`config.mk`:
```
export PLATFORM = ihp-sg13g2
export DESIGN_NAME = hud_stats_ctrl_flat
export DESIGN_NICKNAME = d
export VERILOG_FILES = /design/src/rtl/hud_stats_if.sv /design/src/rtl/hud_stats_ctrl.sv /design/src/flat_wrapper.sv
export SDC_FILE = /design/constraint.sdc
export NUM_CORES = 1
export LEC_CHECK = 0
export ABC_AREA = 0
export BUFFER_PORTS_ARGS = -buffer_cell sg13g2_buf_2
export CAP_MARGIN = 40
export CORE_AREA = 17 17 130 133
export DETAILED_ROUTE_END_ITERATION = 6
export DIE_AREA = 0 0 147 150
export RECOVER_POWER = 50
export SLEW_MARGIN = 20
export SYNTH_ARGS = -nofsm -noshare
export SYNTH_HDL_FRONTEND = slang
export SYNTH_SLANG_ARGS = --single-unit
```
`constraint.sdc`:
```
create_clock -name clk -period 3.4 [get_ports clk]
set_input_delay 0.17 -clock clk [delete_from_list [all_inputs] [get_ports clk]]
set_output_delay 0.17 -clock clk [all_outputs]
set_load 0.01 [all_outputs]
```
`src/rtl/hud_stats_if.sv`:
```
// hud_stats_if
//  Bundles the HUD statistics block's game-event inputs, the score-add
//  ready/valid handshake and the packed display outputs.
//  master : game logic / testbench side (drives events and score requests)
//  slave  : hud_stats_ctrl side (drives displays, scoreReady and phase flags)
interface hud_stats_if #(
  parameter int SCORE_DIGITS = 3
);
  logic                      startGame;
  logic                      oneSecPulse;
  logic                      levelUp;
  logic                      lifeLost;
  logic                      lifeGained;
  logic                      scoreValid;
  logic [3:0]                scoreAmount;
  logic                      scoreReady;
  logic [3:0]                livesDisplay;
  logic [7:0]                levelDisplay;
  logic [4*SCORE_DIGITS-1:0] scoreDisplay;
  logic [3:0]                countdownDisplay;
  logic                      playEnable;
  logic                      gameOver;

  modport master (
    output startGame, oneSecPulse, levelUp, lifeLost, lifeGained,
           scoreValid, scoreAmount,
    input  scoreReady, livesDisplay, levelDisplay, scoreDisplay,
           countdownDisplay, playEnable, gameOver
  );

  modport slave (
    input  startGame, oneSecPulse, levelUp, lifeLost, lifeGained,
           scoreValid, scoreAmount,
    output scoreReady, livesDisplay, levelDisplay, scoreDisplay,
           countdownDisplay, playEnable, gameOver
  );
endinterface

```
`src/rtl/hud_stats_ctrl.sv`:
```
// hud_stats_ctrl
//  Owns the HUD game statistics (lives, BCD level, BCD score, pre-level
//  countdown), runs the IDLE/COUNTDOWN/PLAY/OVER game-phase FSM and performs
//  a digit-serial BCD score add behind a ready/valid handshake.
//  Ports:
//   clk   - system clock
//   reset - asynchronous, active-high reset
//   bus   - hud_stats_if.slave: event pulses, score request, display outputs
//  All outputs come straight from flops.
module hud_stats_ctrl #(
  parameter int SCORE_DIGITS    = 3,
  parameter int INIT_LIVES      = 3,
  parameter int MAX_LIVES       = 9,
  parameter int COUNTDOWN_START = 5
) (
  input  logic        clk,
  input  logic        reset,
  hud_stats_if.slave  bus
);
  localparam int SW = 4 * SCORE_DIGITS;
  localparam int IW = (SCORE_DIGITS > 1) ? $clog2(SCORE_DIGITS) : 1;

  typedef enum logic [1:0] {IDLE, COUNTDOWN, PLAY, OVER} state_e;

  localparam logic [SW-1:0] SCORE_MAX = {SCORE_DIGITS{4'h9}};

  state_e          state_q, state_d;
  logic [3:0]      lives_q, lives_d;
  logic [7:0]      level_q, level_d;
  logic [SW-1:0]   score_q, score_d;
  logic [3:0]      cnt_q, cnt_d;
  // adder working state
  logic            busy_q, busy_d;
  logic [IW-1:0]   idx_q, idx_d;
  logic            carry_q, carry_d;
  logic [3:0]      amt_q, amt_d;
  logic [SW-1:0]   work_q, work_d;
  // registered outputs
  logic            ready_q, ready_d;
  logic            play_q, play_d;
  logic            over_q, over_d;

  logic [3:0]      dig;
  logic [4:0]      sum;
  logic [3:0]      new_dig;
  logic            new_carry;

  always_comb begin
    state_d   = state_q;
    lives_d   = lives_q;
    level_d   = level_q;
    score_d   = score_q;
    cnt_d     = cnt_q;
    busy_d    = busy_q;
    idx_d     = idx_q;
    carry_d   = carry_q;
    amt_d     = amt_q;
    work_d    = work_q;
    dig       = '0;
    sum       = '0;
    new_dig   = '0;
    new_carry = 1'b0;

    // One BCD digit per cycle, units first. Runs regardless of game phase so
    // an add started in PLAY still commits after the phase changes.
    if (busy_q) begin
      dig = work_q[idx_q*4 +: 4];
      sum = 5'(dig) + 5'(carry_q) + ((idx_q == '0) ? 5'(amt_q) : 5'd0);
      if (sum > 5'd9) begin
        new_dig   = 4'(sum - 5'd10);
        new_carry = 1'b1;
      end else begin
        new_dig   = sum[3:0];
        new_carry = 1'b0;
      end
      work_d[idx_q*4 +: 4] = new_dig;
      carry_d              = new_carry;
      if (idx_q == IW'(SCORE_DIGITS - 1)) begin
        busy_d  = 1'b0;
        // carry out of the top digit means overflow: pin at all nines
        score_d = new_carry ? SCORE_MAX : work_d;
      end else begin
        idx_d = idx_q + 1'b1;
      end
    end else if (ready_q && bus.scoreValid) begin
      busy_d  = 1'b1;
      idx_d   = '0;
      carry_d = 1'b0;
      work_d  = score_q;
      amt_d   = (bus.scoreAmount > 4'd9) ? 4'd9 : bus.scoreAmount;
    end

    case (state_q)
      COUNTDOWN: begin
        if (bus.oneSecPulse) begin
          if (cnt_q == 4'd0) state_d = PLAY;
          else               cnt_d   = cnt_q - 4'd1;
        end
      end
      PLAY: begin
        if (bus.lifeLost) begin
          // lifeLost wins over levelUp; paired with lifeGained it cancels out
          if (!bus.lifeGained) begin
            if (lives_q <= 4'd1) begin
              lives_d = 4'd0;
              state_d = OVER;
            end else begin
              lives_d = lives_q - 4'd1;
            end
          end
        end else begin
          if (bus.lifeGained && (lives_q < 4'(MAX_LIVES)))
            lives_d = lives_q + 4'd1;
          if (bus.levelUp) begin
            if (level_q != 8'h99) begin
              if (level_q[3:0] == 4'h9) level_d = {level_q[7:4] + 4'd1, 4'h0};
              else                      level_d = {level_q[7:4], level_q[3:0] + 4'd1};
            end
            cnt_d   = 4'(COUNTDOWN_START);
            state_d = COUNTDOWN;
          end
        end
      end
      default: ; // IDLE / OVER wait for startGame
    endcase

    // startGame overrides everything, including any in-flight add
    if (bus.startGame) begin
      state_d = COUNTDOWN;
      lives_d = 4'(INIT_LIVES);
      level_d = 8'h01;
      score_d = '0;
      cnt_d   = 4'(COUNTDOWN_START);
      busy_d  = 1'b0;
    end

    ready_d = (state_d == PLAY) && !busy_d;
    play_d  = (state_d == PLAY);
    over_d  = (state_d == OVER);
  end

  always_ff @(posedge clk or posedge reset) begin
    if (reset) begin
      state_q <= IDLE;
      lives_q <= 4'(INIT_LIVES);
      level_q <= 8'h01;
      score_q <= '0;
      cnt_q   <= 4'(COUNTDOWN_START);
      busy_q  <= 1'b0;
      idx_q   <= '0;
      carry_q <= 1'b0;
      amt_q   <= '0;
      work_q  <= '0;
      ready_q <= 1'b0;
      play_q  <= 1'b0;
      over_q  <= 1'b0;
    end else begin
      state_q <= state_d;
      lives_q <= lives_d;
      level_q <= level_d;
      score_q <= score_d;
      cnt_q   <= cnt_d;
      busy_q  <= busy_d;
      idx_q   <= idx_d;
      carry_q <= carry_d;
      amt_q   <= amt_d;
      work_q  <= work_d;
      ready_q <= ready_d;
      play_q  <= play_d;
      over_q  <= over_d;
    end
  end

  assign bus.scoreReady       = ready_q;
  assign bus.livesDisplay     = lives_q;
  assign bus.levelDisplay     = level_q;
  assign bus.scoreDisplay     = score_q;
  assign bus.countdownDisplay = cnt_q;
  assign bus.playEnable       = play_q;
  assign bus.gameOver         = over_q;
endmodule

```
`src/flat_wrapper.sv`:
```
// flat-port wrapper written by rule: the top's interface ports become plain ports
module hud_stats_ctrl_flat 
#(
  parameter int SCORE_DIGITS    = 3,
  parameter int INIT_LIVES      = 3,
  parameter int MAX_LIVES       = 9,
  parameter int COUNTDOWN_START = 5
)
  (clk, reset, bus_startGame, bus_oneSecPulse, bus_levelUp, bus_lifeLost, bus_lifeGained, bus_scoreValid, bus_scoreAmount, bus_scoreReady, bus_livesDisplay, bus_levelDisplay, bus_scoreDisplay, bus_countdownDisplay, bus_playEnable, bus_gameOver);
  hud_stats_if #(.SCORE_DIGITS(SCORE_DIGITS)) bus_i ();
  input  logic clk;
  input  logic reset;
  input wire logic [$bits(bus_i.startGame)-1:0] bus_startGame;
  input wire logic [$bits(bus_i.oneSecPulse)-1:0] bus_oneSecPulse;
  input wire logic [$bits(bus_i.levelUp)-1:0] bus_levelUp;
  input wire logic [$bits(bus_i.lifeLost)-1:0] bus_lifeLost;
  input wire logic [$bits(bus_i.lifeGained)-1:0] bus_lifeGained;
  input wire logic [$bits(bus_i.scoreValid)-1:0] bus_scoreValid;
  input wire logic [$bits(bus_i.scoreAmount)-1:0] bus_scoreAmount;
  output wire logic [$bits(bus_i.scoreReady)-1:0] bus_scoreReady;
  output wire logic [$bits(bus_i.livesDisplay)-1:0] bus_livesDisplay;
  output wire logic [$bits(bus_i.levelDisplay)-1:0] bus_levelDisplay;
  output wire logic [$bits(bus_i.scoreDisplay)-1:0] bus_scoreDisplay;
  output wire logic [$bits(bus_i.countdownDisplay)-1:0] bus_countdownDisplay;
  output wire logic [$bits(bus_i.playEnable)-1:0] bus_playEnable;
  output wire logic [$bits(bus_i.gameOver)-1:0] bus_gameOver;
  assign bus_i.startGame = bus_startGame;
  assign bus_i.oneSecPulse = bus_oneSecPulse;
  assign bus_i.levelUp = bus_levelUp;
  assign bus_i.lifeLost = bus_lifeLost;
  assign bus_i.lifeGained = bus_lifeGained;
  assign bus_i.scoreValid = bus_scoreValid;
  assign bus_i.scoreAmount = bus_scoreAmount;
  assign bus_scoreReady = bus_i.scoreReady;
  assign bus_livesDisplay = bus_i.livesDisplay;
  assign bus_levelDisplay = bus_i.levelDisplay;
  assign bus_scoreDisplay = bus_i.scoreDisplay;
  assign bus_countdownDisplay = bus_i.countdownDisplay;
  assign bus_playEnable = bus_i.playEnable;
  assign bus_gameOver = bus_i.gameOver;
  hud_stats_ctrl #(.SCORE_DIGITS(SCORE_DIGITS), .INIT_LIVES(INIT_LIVES), .MAX_LIVES(MAX_LIVES), .COUNTDOWN_START(COUNTDOWN_START)) u_core (.clk(clk), .reset(reset), .bus(bus_i));
endmodule
```
==> Yosys cells after proc, flatten, opt, wreduce, memory -nomap -nowiden <==
Cells that the tools add are included.
{ "word_totals": {"regBits": 53, "input_bits": 12, "elab_cells": 116} }
{ "classes": {"n_addsub": 10, "n_lt_le_gt_ge": 4, "n_eq_ne": 14, "shift": 3, "muxes": 48, "n_bitwise": 1, "reduce_logical": 22} }
{ "ops": {"columns": ["operator", "count"], "rows": [
  ["two-way mux 12 bit", 6],
  ["two-way mux 4 bit", 15],
  ["two-way mux 8 bit", 6],
  ["negation 4 -> 34 bit", 1],
  ["variable shift 4 x 34 -> 12 bit, first input constant", 1],
  ["indexed part select 4 x 34 -> 12 bit", 1],
  ["two-way mux 2 bit", 10],
  ["inequality test 3 bit, second input constant", 5],
  ["nonzero test 2 bit", 7],
  ["adder 4 x 1 -> 4 bit, second input constant", 3],
  ["bitwise mux 12 bit", 1],
  ["indexed part select 12 x 5 -> 4 bit", 1],
  ["AND reduction 5 bit", 2],
  ["equality test 2 bit, second input constant", 4],
  ["two-way mux 1 bit", 8],
  ["inequality test 8 bit, second input constant", 1],
  ["case mux 4 bit (2 select lines)", 1],
  ["subtractor 4 x 1 -> 4 bit, second input constant", 2],
  ["AND reduction 2 bit", 3],
  ["nonzero test 3 bit", 2],
  ["adder 4 x 1 -> 5 bit", 1],
  ["adder 5 x 4 -> 5 bit", 1],
  ["greater-than comparator 5 x 4 -> 1 bit, second input constant", 1],
  ["equality test 4 bit, second input constant", 1],
  ["other kinds (15)", 18]
]} }

==> Depth between registers and ports, before layout <==
Gate-level depths: netlist of the first run.
{ "depth": {"depth_word": 12, "ltp_mapped": 9, "ltp_nobuf": 7} }

==> Worst setup path after synthesis of the first run <==
Ideal clock, no wire load.
{ "synth_path": {"path_type": "register to register", "start": "register u_core.idx_q[0]", "end": "register u_core.work_q[3]", "arrival_time_ns": 1.283, "t_required_ns": 3.267, "setup_slack_ns": 1.984, "path_stages_with_launch": 9, "n_path_buf": 1, "synth_period_minus_slack_ns": 1.416, "path_cell_list": "dfrbpq_1 buf_16 inv_8 mux2_1 mux2_2 o21ai_1 mux2_1 nor4_2 a221oi_1"} }
{ "synth_between": {"elab_chain_len": 9, "word_cells_on_any_way": 14, "classes_between": "4 x add/sub; 1 x order compare; 3 x shift; 5 x mux; 1 x reduce/logical"} }
{ "synth_rtl": {"columns": ["item", "line", "text"], "rows": [
  ["start, declared", "hud_stats_ctrl.sv:34", "logic [IW-1:0] idx_q, idx_d;"],
  ["start signal, assigned", "hud_stats_ctrl.sv:164", "idx_q <= idx_d;"],
  ["indexed part select 12 x 5 -> 4 bit / logical NOT 2 bit (equally long branches)", "hud_stats_ctrl.sv:67, hud_stats_ctrl.sv:68", null],
  ["adder 4 x 1 -> 5 bit / two-way mux 4 bit (equally long branches)", "hud_stats_ctrl.sv:68", "sum = 5'(dig) + 5'(carry_q) + ((idx_q == '0) ? 5'(amt_q) : 5'd0);"],
  ["adder 5 x 4 -> 5 bit", "hud_stats_ctrl.sv:68", null],
  ["subtractor 4 bit / greater-than comparator 5 x 4 -> 1 bit (equally long branches)", "hud_stats_ctrl.sv:70, hud_stats_ctrl.sv:69", null],
  ["two-way mux 4 bit", "hud_stats_ctrl.sv:69", "if (sum > 5'd9) begin"],
  ["two-way mux 4 bit", "hud_stats_ctrl.sv:66", "if (busy_q) begin"],
  ["indexed part select 4 x 34 -> 12 bit", "hud_stats_ctrl.sv:76", "work_d[idx_q*4 +: 4] = new_dig;"],
  ["bitwise mux 12 bit (*)", "hud_stats_ctrl.sv:76", null],
  ["two-way mux 12 bit (*)", "hud_stats_ctrl.sv:66", null],
  ["end signal, assigned", "hud_stats_ctrl.sv:167", "work_q <= work_d;"],
  ["end, declared", "hud_stats_ctrl.sv:37", "logic [SW-1:0] work_q, work_d;"]
]} }
Mark *: on every way between the ends. The rest lies on a longest branch, timed or not. The select of a mux whose other input is x is not followed.
A chain may end at the register's enable or synchronous reset.

==> Final worst setup path of the first run <==
{ "layout_path": {"start": "register u_core.idx_q[0]", "end": "register u_core.score_q[5] (netlist: u_core.bus.scoreDisplay[5])"} }
{ "layout_between": {"elab_chain_len": 12, "word_cells_on_any_way": 22, "classes_between": "4 x add/sub; 1 x order compare; 1 x eq/ne; 3 x shift; 10 x mux; 3 x reduce/logical"} }
{ "layout_rtl": {"columns": ["item", "line", "text"], "rows": [
  ["indexed part select 12 x 5 -> 4 bit / logical NOT 2 bit (equally long branches)", "hud_stats_ctrl.sv:67, hud_stats_ctrl.sv:68", null],
  ["adder 4 x 1 -> 5 bit / two-way mux 4 bit (equally long branches)", "hud_stats_ctrl.sv:68", null],
  ["adder 5 x 4 -> 5 bit", "hud_stats_ctrl.sv:68", null],
  ["subtractor 4 bit / greater-than comparator 5 x 4 -> 1 bit (equally long branches)", "hud_stats_ctrl.sv:70, hud_stats_ctrl.sv:69", null],
  ["two-way mux 4 bit", "hud_stats_ctrl.sv:69", null],
  ["two-way mux 4 bit", "hud_stats_ctrl.sv:66", null],
  ["indexed part select 4 x 34 -> 12 bit", "hud_stats_ctrl.sv:76", null],
  ["bitwise mux 12 bit", "hud_stats_ctrl.sv:76", null],
  ["two-way mux 12 bit", "hud_stats_ctrl.sv:81", "score_d = new_carry ? SCORE_MAX : work_d;"],
  ["two-way mux 12 bit", "hud_stats_ctrl.sv:78", "if (idx_q == IW'(SCORE_DIGITS - 1)) begin"],
  ["two-way mux 12 bit", "hud_stats_ctrl.sv:66", null],
  ["two-way mux 12 bit", "hud_stats_ctrl.sv:128", "if (bus.startGame) begin"],
  ["end signal, assigned", "hud_stats_ctrl.sv:161", "score_q <= score_d;"],
  ["end, declared", "hud_stats_ctrl.sv:30", "logic [SW-1:0] score_q, score_d;"]
]} }
Parallel ways exist; a longest one is shown, timed or not. The select of a mux whose other input is x is not followed.

==> results.tsv, run 1 <==
stage	metric	value	unit
status	status	finished clean	
critical_path	sort of element at the end of the critical path	flop	
detailed_routing	length of the first detailed-routing pass in iterations	4	
sta	count of pins over their slew limit	0	
power_and_ir_drop	peak ir drop on the vdd network	2.58	mV
clock_tree	total of hold buffers inserted after clock tree synthesis	0	
synth	share of synthesized area occupied by flip-flops and latches	46.3	%
final_layout	share of final-layout standard cells stronger than drive strength 1	6.60	%
sta	share of the clock period used by the worst path after layout	58.3	%
synth	Main synth FF type	sg13g2_dfrbpq_1	
clock_tree	Clock Sinks	53	
die	number of well taps	0	
critical_path	crit start category	flop	
critical_path	required time at the worst-slack endpoint	3.51	ns
worst_hold_path	class of the tightest hold or removal check	in -> reg	
power_and_ir_drop	Power per Cell Area	259	nW/um^2
clock_tree	Clock Latency Late Sink	0.24	ns
detailed_routing	total via count in the routed design	2801	
detailed_routing	remaining antenna violation count	0	
clock_tree	TritonCTS clock tree	done	
clock_tree	post-cts repair resize count	0	
sta	Tightest Pin Transition	0.342	ns
detailed_routing	average vias per placed instance	6.61	
final_layout	multi-input logic area	2720	um^2
placed_design	routability congestion estimate	0.504	
clock_tree	depth of the CTS H-tree	3	
die	I/O Pins	43	
grt	total grt overflow	0	
die	height of the die	150	um
grt	number of antenna violations at the first check in global routing	0	
detailed_routing	total Metal3 wirelength after detailed routing	4810	um
die	Die Width	147	um
synth	number of warnings issued by yosys	1	
sta	worst max-slew margin expressed relative to the limit	86.4	%
placed_design	HPWL after detailed placement	8610	um
clock_tree	largest buffer count on any clock path	2	
clock_tree	clock transition at the register clock pins on the worst setup and hold paths after CTS	0.05	ns
detailed_routing	Avg WL per Cell	26.0	um
synth	area of the mapped netlist	5610	um^2
sta	RSZ-0062 raised after global routing	no	
final_layout	sequential cell area	2600	um^2
placed_design	port buffer count	42	
final_layout	area added between synthesis and finish	8.51	%
synth	per-instance average area after synthesis	15.6	um^2
synth	synthesized netlist cell count	359	
grt	wire length of the first global-routing pass	17800	um
power_and_ir_drop	leak pwr	434	nW
run	max-capacitance violation count	0	
die	Core Area	12700	um^2
final_layout	antenna diode instance count	0	
sta	Final Hold Vio Count	0	
detailed_routing	detailed-routing wirelength on Metal2	5740	um
sta	time the final worst path needs with I/O delays and setup	1.98	ns
placed_design	Placed Instances	412	
grt	total global-route track usage	7.10	%
die	Die Footprint	22100	um^2
critical_path	path type of the worst setup path	reg -> reg	
grt	maximum number of pins on one net before global-route repair	9	
detailed_routing	Starting DRT DRC Count	140	
sta	TNS Setup	0	ns
detailed_routing	DRC	0	
detailed_routing	drt total wl	11000	um
clock_tree	CTS root buffer	sg13g2_buf_4	
synth	number of distinct standard cells referenced by the synthesized netlist	32	
final_layout	Final Non-Filler Cells	424	
sta	worst hold slack	0.132	ns
clock_tree	number of clock buffers inserted by TritonCTS	9	
sta	Max Freq	0.505	GHz
synth	flip-flop and latch count after synthesis	53	
clock_tree	Post CTS Setup Buffer Count	0	
die	Row Count	30	
grt	number of global-route vias before repair	2863	
die	starting utilization of the core area	44.0	%
sta	total of endpoints with negative setup slack in the final report	0	
final_layout	Filler cells	783	
critical_path	Worst EP arrival	2.09	ns
detailed_routing	routed wire length on Metal4	477	um
synth	number of nets in the synthesized netlist	371	
critical_path	highest fanout seen on the critical path	8	
sta	max-fanout violation count	0	
final_layout	number of nets in the layout	435	
sta	skew final	0.00722	ns
final_layout	post-layout util	47.8	%
## worst paths after layout
path / start / endpoint / slack [ns] / cells past startpoint
worst max-delay path: u_core.idx_q[0] / u_core.bus.scoreDisplay[5] / 1.42 / 10
worst min-delay path: bus_scoreAmount[0] / u_core.amt_q[0] / 0.13 / 3
worst max register to register: u_core.idx_q[0] / u_core.bus.scoreDisplay[5] / 1.42 / 10
worst min register to register: u_core.bus.countdownDisplay[3] / u_core.bus.countdownDisplay[3] / 0.29 / 1
max in group asynchronous: reset / u_core.bus.livesDisplay[1] / 2.28 / 6
min in group asynchronous: reset / u_core.bus.levelDisplay[2] / 0.16 / 2
## kinds of logic after synthesis
family,count (synthesis),synth area share [%]
xor+xnor,15,3.88
mux,12,3.91
simple gates,145,22.7
compound gates,102,18.0
buf+inv,32,5.18
flops,53,46.3
## synthesized netlist by cell type (2+ instances only)
cell type	count	area [um^2]
sg13g2_o21ai_1	43	390
sg13g2_xnor2_1	7	102
sg13g2_nor2_1	25	181
sg13g2_a22oi_1	8	86.8
sg13g2_nand2b_1	15	136
sg13g2_dfrbpq_1	53	2600
sg13g2_buf_8	2	47.2
sg13g2_nor2_2	2	21.8
sg13g2_xor2_1	8	116
sg13g2_nor3_1	18	163
sg13g2_nor4_1	2	21.8
sg13g2_a221oi_1	8	116
sg13g2_mux2_1	11	200
sg13g2_and3_1	4	50.8
sg13g2_nor2b_1	13	118
sg13g2_nand4_1	5	54.4
sg13g2_nand2_1	32	232
sg13g2_and2_1	11	99.8
sg13g2_nand3b_1	4	50.8
sg13g2_a21oi_1	36	327
sg13g2_nand3_1	11	99.8
sg13g2_buf_1	9	65.3
sg13g2_a21o_1	7	88.9
sg13g2_inv_1	17	92.5
## state kept, by name (all words and copies together), names as in the netlist
signal                       count
u_core.amt_q                     4
u_core.bus.countdownDisplay      4
u_core.bus.gameOver              1
u_core.bus.levelDisplay          8
u_core.bus.livesDisplay          4
u_core.bus.playEnable            1
u_core.bus.scoreDisplay         12
u_core.bus.scoreReady            1
u_core.busy_q                    1
u_core.carry_q                   1
u_core.idx_q                     2
u_core.state_q                   2
u_core.work_q                   12
## power by group
group / internal (mW) / switching, mW
registers: 0.919 / 0.0519
clock network: 0.100 / 0.138
logic: 0.153 / 0.212
total: 1.17 / 0.402
## cell usage in the layout (no fill, tap or decap), types with 15 or more instances in the layout
cell / instances
sg13g2_buf_1: 53
sg13g2_dfrbpq_1: 53
sg13g2_o21ai_1: 43
sg13g2_a21oi_1: 36
sg13g2_nand2_1: 32
sg13g2_nor2_1: 25
sg13g2_inv_1: 20
sg13g2_nor3_1: 18
sg13g2_nand2b_1: 15
## per-layer routing
metal	track usage, %	share of wire (%)	vias up
Metal5	0	0	-
Metal4	0.214	4.3	0
Metal3	10.9	44	77
Metal2	18.2	52	1300
Metal1	-	-	1424
## through the flow
stage / cell area [um^2] / total power [mW] / setup slack [ns]
6_report: 6090 / 1.57 / 1.42
5_1_grt: 6090 / 1.64 / 1.29
4_1_cts: 6140 / 1.58 / 1.45
3_5_place_dp: 5990 / 1.34 / 1.48
3_3_place_gp: 5990 / 1.34 / 1.53
2_1_floorplan: 5610 / 1.28 / 1.98
## final cells by class
| class | count | share of cell area [%] |
|---|---|---|
| multi-input combinational | 274 | 44.7 |
| sequential | 53 | 42.7 |
| timing repair buffer | 66 | 8.26 |
| clock buffer | 9 | 2.15 |
| inverter | 19 | 1.94 |
| clock inverter | 3 | 0.268 |
## worst max-delay path, cell delays in order, from the launching register on
cell             delay [ns]
sg13g2_dfrbpq_1        0.22
sg13g2_buf_1           0.15
sg13g2_buf_1           0.24
sg13g2_inv_8           0.06
sg13g2_mux2_1          0.14
sg13g2_mux2_2          0.17
sg13g2_o21ai_1         0.27
sg13g2_a21o_1          0.22
sg13g2_buf_1           0.17
sg13g2_nand4_1         0.14
sg13g2_a21oi_1         0.09
Note: power is estimated with default switching activity, not from simulation.
==> run 2, diff against run 1 <==
==> constraint.sdc (replaced) <==
create_clock -name clk -period 1.9 [get_ports clk]
set_input_delay 0.095 -clock clk [delete_from_list [all_inputs] [get_ports clk]]
set_output_delay 0.095 -clock clk [all_outputs]
set_load 0.01 [all_outputs]
==> run 2 against run 1 <==
Clock-buffer cell count stayed put. Sequential power is 80% higher. Design area is 0.33% higher. Combinational power is 81% higher. Via count is 1.2% higher. Non-clock buffer count is 2 higher. Clock power is 74% higher. Clock skew is 0.0033 ns higher. Critical path type unchanged. Largest cell class unchanged. Highest routed layer is now Metal5.
==> results.tsv, run 2 (synthesis results as in run 1) <==
stage	metric	value	unit	change
grt	total grt overflow	0		unchanged
final_layout	Finished Cell Area	6110	um^2	+0.33%
placed_design	port buffer count	42		unchanged
placed_design	total cell area at the placement stage	6010	um^2	+0.27%
grt	total global-route track usage	6.81	%	-0.28 points
status	status	finished clean		
critical_path	path type of the worst setup path	reg -> reg		
die	number of well taps	0		unchanged
sta	time the final worst path needs with I/O delays and setup	1.74	ns	-0.243 ns
critical_path	Largest stage delay, worst path	0.30	ns	+0.03 ns
clock_tree	clock transition at the register clock pins on the worst setup and hold paths after CTS	0.05	ns	about the same
grt	number of antenna violations at the first check in global routing	0		unchanged
sta	TNS Setup	0	ns	unchanged
die	Die Footprint	22100	um^2	unchanged
die	Row Count	30		unchanged
power_and_ir_drop	leak pwr	434	nW	+0.10%
die	Core Area	12700	um^2	unchanged
sta	RSZ-0062 raised after global routing	no		
sta	max-fanout violation count	0		unchanged
clock_tree	total of hold buffers inserted after clock tree synthesis	0		unchanged
detailed_routing	Avg WL per Cell	25.2	um	-3.2%
clock_tree	Clock Latency Late Sink	0.23	ns	about the same
power_and_ir_drop	net switching power of the design	724	uW	+80%
power_and_ir_drop	peak ir drop on the vdd network	13.0	mV	+400%
placed_design	Placed Instances	414		+0.49%
detailed_routing	drt total wl	10700	um	-2.7%
power_and_ir_drop	Power per Cell Area	463	nW/um^2	+79%
clock_tree	CTS root buffer	sg13g2_buf_4		
grt	wire length of the first global-routing pass	17300	um	-3.1%
run	max-capacitance violation count	0		unchanged
critical_path	sort of element at the end of the critical path	flop		
critical_path	required time at the worst-slack endpoint	1.99	ns	-1.52 ns
final_layout	area added between synthesis and finish	8.86	%	
critical_path	Worst EP arrival	1.83	ns	-0.26 ns
grt	number of global-route vias before repair	2869		+0.21%
placed_design	routability congestion estimate	0.491		-2.6%
clock_tree	depth of the CTS H-tree	3		unchanged
grt	maximum number of pins on one net before global-route repair	9		unchanged
critical_path	Bufs and invs on worst path	1		-3
final_layout	most common cell after layout, fill and taps aside	sg13g2_dfrbpq_1		
clock_tree	TritonCTS clock tree	done		
final_layout	Final Non-Filler Cells	426		+0.47%
final_layout	share of final-layout standard cells stronger than drive strength 1	7.28	%	+0.67 points
clock_tree	post-cts repair resize count	0		unchanged
critical_path	cells along the critical path	buf_2, nand2b_1, a22oi_1, o21ai_1, nor3_1, mux2_1, nor4_2, a221oi_1		
detailed_routing	DRC	0		unchanged
sta	worst max-slew margin expressed relative to the limit	86.0	%	-0.37 points
detailed_routing	total via count in the routed design	2834		+1.2%
clock_tree	number of clock buffers inserted by TritonCTS	9		unchanged
critical_path	FF-to-FF setup slack	0.16	ns	-1.26 ns
detailed_routing	average vias per placed instance	6.65		+0.70%
clock_tree	Clock Sinks	53		unchanged
detailed_routing	remaining antenna violation count	0		unchanged
final_layout	post-layout util	47.9	%	+0.16 points
die	I/O Pins	43		unchanged
final_layout	number of nets in the layout	437		+0.46%
sta	share of the clock period used by the worst path after layout	91.5	%	+33 points
die	starting utilization of the core area	44.0	%	unchanged
sta	count of pins over their slew limit	0		unchanged
final_layout	most used cells in the layout excluding fill and tap cells	sg13g2_dfrbpq_1 (53), sg13g2_buf_1 (52), sg13g2_o21ai_1 (43)		
final_layout	multi-input logic area	2720	um^2	unchanged
die	Die Width	147	um	unchanged
die	height of the die	150	um	unchanged
final_layout	sequential cell area	2600	um^2	unchanged
power_and_ir_drop	relative contribution of combinational cells to total power	23.4	%	+0.2 points
sta	Max Freq	0.575	GHz	+14%
power_and_ir_drop	proportion of total power due to net switching	25.6	%	+0.13 points
power_and_ir_drop	Internal	2.10	mW	+79%
worst_hold_path	class of the tightest hold or removal check	in -> reg		
final_layout	antenna diode instance count	0		unchanged
critical_path	highest fanout seen on the critical path	8		unchanged
clock_tree	largest buffer count on any clock path	2		unchanged
detailed_routing	length of the first detailed-routing pass in iterations	4		unchanged
detailed_routing	Starting DRT DRC Count	163		+16%
power_and_ir_drop	sequential power share	61.9	%	+0.2 points
critical_path	crit start category	flop		
sta	Final Hold Vio Count	0		unchanged
critical_path	slowest stage cell on the critical path	sg13g2_dfrbpq_1		
placed_design	HPWL after detailed placement	8310	um	-3.5%
final_layout	Filler cells	777		-0.77%
sta	skew final	0.0105	ns	+0.00326 ns
clock_tree	Post CTS Setup Buffer Count	0		unchanged
power_and_ir_drop	clock network fraction of total power	14.7	%	-0.5 points
sta	total of endpoints with negative setup slack in the final report	0		unchanged
critical_path	kind of cell adding the most delay to the critical path	simple AND/OR/NAND/NOR gates		
sta	Tightest Pin Transition	0.351	ns	+0.00921 ns
-- run 2: area by class of cell --
cell class / count / area share (%)
multi-input combinational: 274 / 44.6
clock inverter: 3 / 0.267
sequential: 53 / 42.5
clock buffer: 9 / 2.14
inverter: 19 / 1.93
timing repair buffer: 68 / 8.56
-- run 2: path summary, 6_finish.rpt --
check                                               start                              to  depth (start not counted)
max in group asynchronous                           reset                  u_core.carry_q                          4
max reg2reg                               u_core.idx_q[0]                u_core.work_q[3]                          8
min in group asynchronous                           reset      u_core.bus.scoreDisplay[7]                          2
max                                       u_core.idx_q[0]                u_core.work_q[3]                          8
min reg2reg                u_core.bus.countdownDisplay[3]  u_core.bus.countdownDisplay[3]                          1
min                                    bus_scoreAmount[0]                 u_core.amt_q[0]                          3
-- run 2: through the flow --
| stage | power (mW) | hold slack, ns | setup slack (ns) |
|---|---|---|---|
| 4_1_cts | 2.82 | 0.0647 | 0.199 |
| 2_1_floorplan | 2.29 | 0.224 | 0.484 |
| 3_5_place_dp | 2.41 | 0.280 | 0.219 |
| 3_3_place_gp | 2.40 | 0.279 | 0.321 |
| 5_1_grt | 2.94 | 0.0530 | 0.0371 |
| 6_report | 2.82 | 0.0745 | 0.162 |
-- run 2: metal layers --
layer,track usage [%],wire length [um],up-vias
Metal5,0,20,-
Metal4,0,491,2
Metal3,10.9,4740,82
Metal2,17.2,5470,1316
Metal1,-,-,1434
-- run 2: tightest hold or removal path, delay by kind of cell --
kind	cells	cell delay [ns]
AO/OA/AOI/OAI	1	0.07
buffers and inverters	1	0.05
AND/OR/NAND/NOR	1	0.03
-- run 2: power by group through the flow --
stage | registers, mW | logic, mW | clock network [mW]
CTS | 1.75 | 0.646 | 0.428
global route | 1.76 | 0.716 | 0.463
finish | 1.75 | 0.660 | 0.416
floorplan | 1.73 | 0.567 | 0
global placement | 1.77 | 0.631 | 0
detailed placement | 1.77 | 0.641 | 0
